`config.mk`:
```
export PLATFORM = asap7
export DESIGN_NAME = fifo_sync_buffer_flat
export DESIGN_NICKNAME = d
export VERILOG_FILES = /design/src/rtl/fifo_sync_buffer_if.sv /design/src/rtl/fifo_sync_buffer.sv /design/src/flat_wrapper.sv
export SDC_FILE = /design/constraint.sdc
export NUM_CORES = 1
export LEC_CHECK = 0
export BUFFER_PORTS_ARGS = -buffer_cell BUFx4_ASAP7_75t_R
export CAP_MARGIN = 20
export CORE_ASPECT_RATIO = 1.4
export CORE_MARGIN = 3
export CORE_UTILIZATION = 45
export CORNER = BC
export DETAILED_ROUTE_END_ITERATION = 16
export HOLD_SLACK_MARGIN = 8.0
export SLEW_MARGIN = 20
export SYNTH_ARGS = -nofsm -noshare
export SYNTH_HDL_FRONTEND = slang
export SYNTH_SLANG_ARGS = --single-unit
```
`constraint.sdc`:
```
# times in ps, capacitances in fF
create_clock -name i_clk -period 656 [get_ports i_clk]
set_input_delay 32.8 -clock i_clk [delete_from_list [all_inputs] [get_ports i_clk]]
set_output_delay 32.8 -clock i_clk [all_outputs]
set_load 1 [all_outputs]
```
`src/rtl/fifo_sync_buffer_if.sv`:
```
// Producer/consumer bundle for fifo_sync_buffer: write port, read strobe, read data and status.
// No latency of its own; it only carries the signals between the two sides.
// Optional error flags (o_ovf/o_udf) exist only when FIFO_ERR_FLAGS_EN is defined.
interface fifo_sync_buffer_if #(
  parameter int DATA_W = 8,
  parameter int ADDR_W = 4
);
  logic              i_wen;
  logic [DATA_W-1:0] i_wdata;
  logic              i_ren_ctrl;
  logic [DATA_W-1:0] o_rdata;
  logic              o_rvalid;
  logic              o_empty;
  logic              o_full;
  logic              o_afull;
  logic [ADDR_W:0]   o_count;
`ifdef FIFO_ERR_FLAGS_EN
  logic              o_ovf;
  logic              o_udf;
`endif

`ifdef FIFO_ERR_FLAGS_EN
  modport master (
    output i_wen, i_wdata, i_ren_ctrl,
    input  o_rdata, o_rvalid, o_empty, o_full, o_afull, o_count, o_ovf, o_udf
  );
  modport slave (
    input  i_wen, i_wdata, i_ren_ctrl,
    output o_rdata, o_rvalid, o_empty, o_full, o_afull, o_count, o_ovf, o_udf
  );
`else
  modport master (
    output i_wen, i_wdata, i_ren_ctrl,
    input  o_rdata, o_rvalid, o_empty, o_full, o_afull, o_count
  );
  modport slave (
    input  i_wen, i_wdata, i_ren_ctrl,
    output o_rdata, o_rvalid, o_empty, o_full, o_afull, o_count
  );
`endif
endinterface

```
`src/rtl/fifo_sync_buffer.sv`:
```
// Single-clock FIFO storage stage fed by fifo_read_ctrl; flags and read data are registered.
// Latency: 1 cycle from an accepted read strobe to o_rvalid/o_rdata.
// Backpressure: writes dropped while full, strobes dropped while empty; FIFO_ERR_FLAGS_EN adds sticky o_ovf/o_udf.
module fifo_sync_buffer #(
  parameter int DATA_W   = 8,
  parameter int ADDR_W   = 4,
  parameter int AFULL_TH = 14
) (
  input  logic          i_clk,
  input  logic          i_rest,
  fifo_sync_buffer_if.slave bus
);

  localparam int DEPTH = 1 << ADDR_W;

  localparam logic [ADDR_W:0]   DEPTH_C   = {1'b1, {ADDR_W{1'b0}}};
  localparam logic [ADDR_W:0]   AFULL_C   = AFULL_TH[ADDR_W:0];
  localparam logic [ADDR_W:0]   CNT_ONE   = {{ADDR_W{1'b0}}, 1'b1};
  localparam logic [ADDR_W-1:0] PTR_ONE   = {{(ADDR_W-1){1'b0}}, 1'b1};

  // storage is deliberately left out of reset; the pointers define what is valid
  logic [DATA_W-1:0] mem [DEPTH];

  logic [ADDR_W-1:0] wr_ptr_q;
  logic [ADDR_W-1:0] rd_ptr_q;
  logic [ADDR_W:0]   count_q;
  logic [ADDR_W:0]   count_nxt;
  logic              empty_q;
  logic              full_q;
  logic              afull_q;
  logic [DATA_W-1:0] rdata_q;
  logic              rvalid_q;
  logic              wr_acc;
  logic              rd_acc;

  // Accept qualifiers use the registered flags only. The read strobe lags the
  // empty flag by a cycle upstream, so it must be re-checked here.
  always_comb begin
    wr_acc = bus.i_wen      & ~full_q;
    rd_acc = bus.i_ren_ctrl & ~empty_q;
  end

  // Next occupancy: simultaneous accepted read and write cancel out.
  always_comb begin
    count_nxt = count_q;
    case ({wr_acc, rd_acc})
      2'b10:   count_nxt = count_q + CNT_ONE;
      2'b01:   count_nxt = count_q - CNT_ONE;
      default: count_nxt = count_q;
    endcase
  end

  // Memory write port; a concurrent read of the same slot sees the old word.
  always_ff @(posedge i_clk) begin
    if (wr_acc && !i_rest) begin
      mem[wr_ptr_q] <= bus.i_wdata;
    end
  end

  // Pointer advance; ADDR_W-bit pointers wrap naturally at the depth.
  always_ff @(posedge i_clk) begin
    if (i_rest) begin
      wr_ptr_q <= '0;
      rd_ptr_q <= '0;
    end else begin
      if (wr_acc) wr_ptr_q <= wr_ptr_q + PTR_ONE;
      if (rd_acc) rd_ptr_q <= rd_ptr_q + PTR_ONE;
    end
  end

  // Occupancy and status flags, all derived from the next count so they are
  // exact in the cycle following the update.
  always_ff @(posedge i_clk) begin
    if (i_rest) begin
      count_q <= '0;
      empty_q <= 1'b1;
      full_q  <= 1'b0;
      afull_q <= 1'b0;
    end else begin
      count_q <= count_nxt;
      empty_q <= (count_nxt == '0);
      full_q  <= (count_nxt == DEPTH_C);
      afull_q <= (count_nxt >= AFULL_C);
    end
  end

  // Registered read port: o_rdata holds between accepted reads, o_rvalid pulses.
  always_ff @(posedge i_clk) begin
    if (i_rest) begin
      rdata_q  <= '0;
      rvalid_q <= 1'b0;
    end else begin
      rvalid_q <= rd_acc;
      if (rd_acc) rdata_q <= mem[rd_ptr_q];
    end
  end

`ifdef FIFO_ERR_FLAGS_EN
  logic ovf_q;
  logic udf_q;

  // Sticky error flags: any write attempt while full / strobe while empty.
  always_ff @(posedge i_clk) begin
    if (i_rest) begin
      ovf_q <= 1'b0;
      udf_q <= 1'b0;
    end else begin
      ovf_q <= ovf_q | (bus.i_wen      & full_q);
      udf_q <= udf_q | (bus.i_ren_ctrl & empty_q);
    end
  end

  assign bus.o_ovf = ovf_q;
  assign bus.o_udf = udf_q;
`endif

  assign bus.o_rdata  = rdata_q;
  assign bus.o_rvalid = rvalid_q;
  assign bus.o_empty  = empty_q;
  assign bus.o_full   = full_q;
  assign bus.o_afull  = afull_q;
  assign bus.o_count  = count_q;

  // Occupancy can never exceed the depth, and empty/full are mutually exclusive.
  a_count_bound: assert property (@(posedge i_clk) disable iff (i_rest)
    count_q <= DEPTH_C);
  a_flag_excl: assert property (@(posedge i_clk) disable iff (i_rest)
    !(empty_q && full_q));

endmodule

```
`src/flat_wrapper.sv`:
```
// flat-port wrapper written by rule: the top's interface ports become plain ports
module fifo_sync_buffer_flat 
#(
  parameter int DATA_W   = 8,
  parameter int ADDR_W   = 4,
  parameter int AFULL_TH = 14
)
  (i_clk, i_rest, bus_i_wen, bus_i_wdata, bus_i_ren_ctrl, bus_o_rdata, bus_o_rvalid, bus_o_empty, bus_o_full, bus_o_afull, bus_o_count);
  fifo_sync_buffer_if #(.DATA_W(DATA_W), .ADDR_W(ADDR_W)) bus_i ();
  input  logic i_clk;
  input  logic i_rest;
  input wire logic [$bits(bus_i.i_wen)-1:0] bus_i_wen;
  input wire logic [$bits(bus_i.i_wdata)-1:0] bus_i_wdata;
  input wire logic [$bits(bus_i.i_ren_ctrl)-1:0] bus_i_ren_ctrl;
  output wire logic [$bits(bus_i.o_rdata)-1:0] bus_o_rdata;
  output wire logic [$bits(bus_i.o_rvalid)-1:0] bus_o_rvalid;
  output wire logic [$bits(bus_i.o_empty)-1:0] bus_o_empty;
  output wire logic [$bits(bus_i.o_full)-1:0] bus_o_full;
  output wire logic [$bits(bus_i.o_afull)-1:0] bus_o_afull;
  output wire logic [$bits(bus_i.o_count)-1:0] bus_o_count;
  assign bus_i.i_wen = bus_i_wen;
  assign bus_i.i_wdata = bus_i_wdata;
  assign bus_i.i_ren_ctrl = bus_i_ren_ctrl;
  assign bus_o_rdata = bus_i.o_rdata;
  assign bus_o_rvalid = bus_i.o_rvalid;
  assign bus_o_empty = bus_i.o_empty;
  assign bus_o_full = bus_i.o_full;
  assign bus_o_afull = bus_i.o_afull;
  assign bus_o_count = bus_i.o_count;
  fifo_sync_buffer #(.DATA_W(DATA_W), .ADDR_W(ADDR_W), .AFULL_TH(AFULL_TH)) u_core (.i_clk(i_clk), .i_rest(i_rest), .bus(bus_i));
endmodule
```
==> flow_summary.ini, run 1 <==
[route]
drt_iter0_drc = 173
vias = 6769
drc_errors = 0
dr_wl_m3_um = 1200
drtAntennaViolNets = 0
via_per_inst = 7.12
drt-wirelength-per-cell_um = 2.32
wl_m4_um = 172
routed_wl_um = 2210
first_pass_iters = 4
wl_m2_um = 790

[synth]
syn_inst = 808
netlist.area_leader.share_pct = 43.2
synth_seq_area_share_pct = 43.2
syn_area_um2 = 103
synth.distinct_cells = 30
yosys_warnings = 1
ys_ff_latch = 153
synth_fp_nets = 821
yosys-top-cells-area = DFFHQNx1 (43%), NAND2x1 (10%), OA211x2 (8.2%)
synth_area_per_cell_um2 = 0.128
yosysTopAreaCell = DFFHQNx1
async_flop_share_pct = 0
yosys_most_used_dff = DFFHQNx1

[clock_tree]
clock_latency_ps = 64
cts_max_level = 4
cts-root-buf = BUFx4
cts-buffers-inserted = 17
clock_sinks = 153
clock_path_buffers = 2
post_cts_resized = 0
cts_tree = done
cts_setup_buffers = 0
clk_pin_slew_ps = 11

[floorplanning]
rows = 65
die_h_um = 23.9
die_w_um = 18.8
dieArea_um2 = 450
start_util_pct = 46.2
ios = 29
core_region_area_um2 = 224

[layout]
fin_util_pct = 49.7
drive_gt1_share_pct = 29.4
final_cells = 951
fin_nets = 821
diodes = 0
area_delta_synth_final_pct = 7.59
design_area_um2 = 111

[place]
place_area_um2 = 105
port-buffer-count = 28
dp_cells = 908
gp_congestion = 0.555
dpl.hpwl_um = 1600

[power_and_ir_drop]
powerDensity_nw_per_um2 = 9040
power_leakage_nw = 70.7
ir_worst_vdd_mv = 1.96

[setup_path]
crit_top_cell = OA211x2
slowest_stage = DFFHQNx1
slowest_delay_ps = 100
r2r_slack_ps = 316
path_class = flip-flop to flip-flop
worstPathRequired_ps = 715
worst_setup_path_end_kind = flip-flop
path_delay_family = compound AO/OA/AOI/OAI gates
critical_path.cell_chain = INVx1, OA211x2, OA33x2, AO21x1, OA211x2
cp_max_fo = 35
start_kind = flip-flop
crit_buf_inv = 1
crit_arrival_ps = 400

[grt]
first_global_vias = 6143
grt_pass1_wl_um = 3350
grt_usage_pct = 6.00
gr-total-overflow = 0
grt_start_max_net_pins = 50

[min_path]
min_path_type = input port to flip-flop

[timing]
slew_viol_final = 0
min_period_ps = 340
finalSetupViolations = 0
fmax_mhz = 2940
relSlewSlack_pct = 50.1
rsz0062_at_grt = false
fin_skew_ps = 4.63
timing.final.crit_share_pct = 51.9
worst_pin_slew_ps = 160
hold_violations = 0
hold_ws_ps = 12.4
finalSetupTns_ps = 0

[flow_run]
drv_cap = 0

[run_status]
outcome = completed
[sequential cells by signal, summed over array words and instances, names as in the netlist, 4 cells and up]
| name | flops |
|---|---|
| u_core.bus.o_count | 5 |
| u_core.mem | 128 |
| u_core.wr_ptr_q | 4 |
| u_core.bus.o_rdata | 8 |
| u_core.rd_ptr_q | 4 |
[area by class of cell]
class                   instances  area, um^2
inverters                      93        4.10
flip-flops and latches        153        44.6
fillers                      1138         113
multi-input cells             501        49.3
repair buffers                 42        4.39
clock buffers                  32        4.97
well taps                     130        3.79
[path summary, 6_finish.rpt]
kind / startpoint / depth (start not counted) / end
setup / recovery: u_core.rd_ptr_q[0] / 5 / u_core.bus.o_rdata[7]
hold / removal: bus_i_wdata[4] / 3 / u_core.mem[8][4]
setup reg to reg: u_core.rd_ptr_q[0] / 5 / u_core.bus.o_rdata[7]
hold reg to reg: u_core.mem[3][7] / 2 / u_core.mem[3][7]
[cell families (layout without fill, tap and decap cells)]
| group | Yosys count | count (layout) | share of synthesized area (%) |
|---|---|---|---|
| compound gates | 233 | 233 | 23.7 |
| xor+xnor | 10 | 10 | 1.55 |
| fa+ha+maj | 1 | 1 | 0.198 |
| buf+inv | 154 | 167 | 9.13 |
| flops | 153 | 153 | 43.2 |
| simple gates | 257 | 257 | 22.3 |
[power breakdown]
part / internal, mW / switching, mW / total (mW)
registers: 0.425 / 0.0383 / 0.463
logic: 0.127 / 0.0897 / 0.216
clock network: 0.195 / 0.130 / 0.325
total: 0.747 / 0.258 / 1.01
[repair_timing]
item / CTS / global route
hold buffers: 11 / 0
endpoints found under the hold margin: 121 / 0
setup endpoints to repair: 0 / 0
[stage by stage]
stage	total power, mW	setup slack (ps)
after floorplan	0.651	408
after global placement	0.687	322
after detailed placement	0.689	317
after CTS	1.01	320
after global routing	1.03	301
final	1.01	316
[routing by layer]
layer,global-route usage (%),up-vias,part of all wire [%]
M1,-,2690,-
M2,11.7,3743,36
M3,13.5,295,54
M4,2.08,41,7.8
M5,1.48,0,2.2
M6,0,0,0
M7,0,-,0
[worst register-to-register path: cells and delay by family (launching register included)]
family / cells / stage delay, ps
compound gates: 4 / 138
buf+inv: 1 / 98
flops: 1 / 100
[layout by cell type, fill, tap and decap left out, types with 5 or more instances in the layout]
cell type,n
BUFx2,17
BUFx4f,8
OA33x2,16
AND2x2,11
DFFHQNx1,152
OA211x2,73
BUFx4,29
OA21x2,47
AND3x1,19
AO21x1,93
NOR2x1,84
INVx1,91
BUFx10,16
OR3x1,6
NAND2x1,120
OR2x2,5
XNOR2x2,9
[cell usage after synthesis, drive strengths merged, types with 3 or more instances]
library cell,count
DFFHQN,153
NAND2,120
AO21,93
INV,93
NOR2,84
OA211,73
BUF,61
OA21,47
AND3,19
OA33,16
AND2,11
XNOR2,9
OR3,6
OR2,5
AND5,4
AND4,3
(Power assumes the default switching activity.)
==> run 2, diff against run 1 <==
PLACE_DENSITY = 0.66   (was unset)
clock period = 303 ps   (was 656 ps; I/O delays follow)
==> flow_summary.ini, run 2 (synthesis gave the netlist of run 1 again) <==
[setup_path]
start_kind = flip-flop
worst_setup_path_end_kind = flip-flop
path_class = flip-flop to flip-flop
crit_arrival_ps = 312
cp_max_fo = 14
worstPathRequired_ps = 358

[power_and_ir_drop]
power_leakage_nw = 72.1
power.internal_mw = 1.69
p_total_mw = 2.27
pwr-share-clk_pct = 35.5
ir_worst_vdd_mv = 5.56
seq_power_share_pct = 43.8
p_sw_uw = 580
swShare_pct = 25.5
powerDensity_nw_per_um2 = 20100
pwr-share-comb_pct = 20.7

[clock_tree]
clk_pin_slew_ps = 12
cts_setup_buffers = 0
clock_path_buffers = 2
cts_hold_buf = 25
cts-buffers-inserted = 17
cts_max_level = 4
cts_tree = done
clock_latency_ps = 64
cts-root-buf = BUFx4
post_cts_resized = 0
clock_sinks = 153

[floorplanning]
start_util_pct = 46.2
dieArea_um2 = 450
die_h_um = 23.9
die_w_um = 18.8
core_region_area_um2 = 224
ios = 29
rows = 65

[place]
dp_worst_setup_slack_ps = 58.2
dpl.hpwl_um = 1430
port-buffer-count = 28
gp_congestion = 0.546

[layout]
area_delta_synth_final_pct = 9.60
diodes = 0
final_cell_mix = DFFHQNx1 (152), NAND2x1 (120), AO21x1 (93)
fin_nets = 840
largest_reg_flops = 128
final_common_cell = DFFHQNx1
drive_gt1_share_pct = 31.0
largest_register = u_core.mem

[route]
drt_iter0_drc = 212
drtAntennaViolNets = 0
first_pass_iters = 4
via_per_inst = 6.95
drc_errors = 0
routed_wl_um = 2050
vias = 6743
drt-wirelength-per-cell_um = 2.12

[grt]
first_global_vias = 6172
grt_usage_pct = 5.56
grt_start_max_net_pins = 36
grt_pass1_wl_um = 3170
gr-total-overflow = 0

[timing]
worst_pin_slew_ps = 123
timing.final.crit_share_pct = 84.8
fin_skew_ps = 4.52
hold_violations = 0
setup_ws_ps = 46.1
relSlewSlack_pct = 61.6
finalSetupTns_ps = 0
min_period_ps = 257
finalSetupViolations = 0
rsz0062_at_grt = false
fmax_mhz = 3890
slew_viol_final = 0

[run_status]
outcome = completed

[min_path]
min_path_type = input port to flip-flop

[flow_run]
drv_cap = 0
## run 2: per-layer routing
| layer | vias to the layer above | track usage (%) | routed length (um) | share of wire (%) |
|---|---|---|---|---|
| M7 | - | 0 | 0 | 0 |
| M6 | 0 | 0 | 0 | 0 |
| M5 | 0 | 1.30 | 37 | 1.8 |
| M4 | 39 | 2.08 | 146 | 7.1 |
| M3 | 265 | 12.5 | 1110 | 54 |
| M2 | 3711 | 10.8 | 764 | 37 |
| M1 | 2728 | - | - | - |
## run 2: worst paths after layout
check / from / end / slack (ps) / cells after the start
worst max-delay path: u_core.bus.o_empty / u_core.bus.o_afull / 46 / 9
worst min-delay path: bus_i_ren_ctrl / u_core.bus.o_rvalid / 11 / 4
worst max register to register: u_core.bus.o_empty / u_core.bus.o_afull / 46 / 9
worst min register to register: u_core.mem[3][4] / u_core.mem[3][4] / 45 / 2
## run 2: per-stage QoR
stage                     util [%]  cells  cell area, um^2  hold WS [ps]
after floorplan                  -    808              103          18.7
after global placement        47.2    913              106          35.2
after detailed placement      47.2    913              106          35.5
after CTS                     50.6    970              113          8.64
after global routing          50.6    970              113          10.1
final                         50.6    970              113          11.4
## run 2: power by group through the flow
stage	clock, mW	combinational (mW)	sequential (mW)
2_1_floorplan	0	0.402	1.01
3_3_place_gp	0	0.457	1.02
3_5_place_dp	0	0.461	1.02
4_1_cts	0.812	0.471	0.996
5_1_grt	0.836	0.491	1.00
6_report	0.808	0.470	0.996
## run 2: layout make-up
class / instances / area (um^2)
Fill cell: 1072 / 110
Multi-Input combinational cell: 501 / 49.3
Sequential cell: 153 / 44.6
Timing Repair Buffer: 61 / 5.61
Clock buffer: 26 / 5.28
Inverter: 93 / 4.10
Tap cell: 130 / 3.79
Clock inverter: 6 / 0.539
## run 2: worst max-delay path, stage by stage, from the launching register on
cell and delay [ps]:
DFFHQNx1 43, AND2x2 31, AND2x2 23, FAx1 32, INVx1 13, AND5x1 21
OR4x1 33, OR3x1 25, OAI22x1 11, BUFx2 15
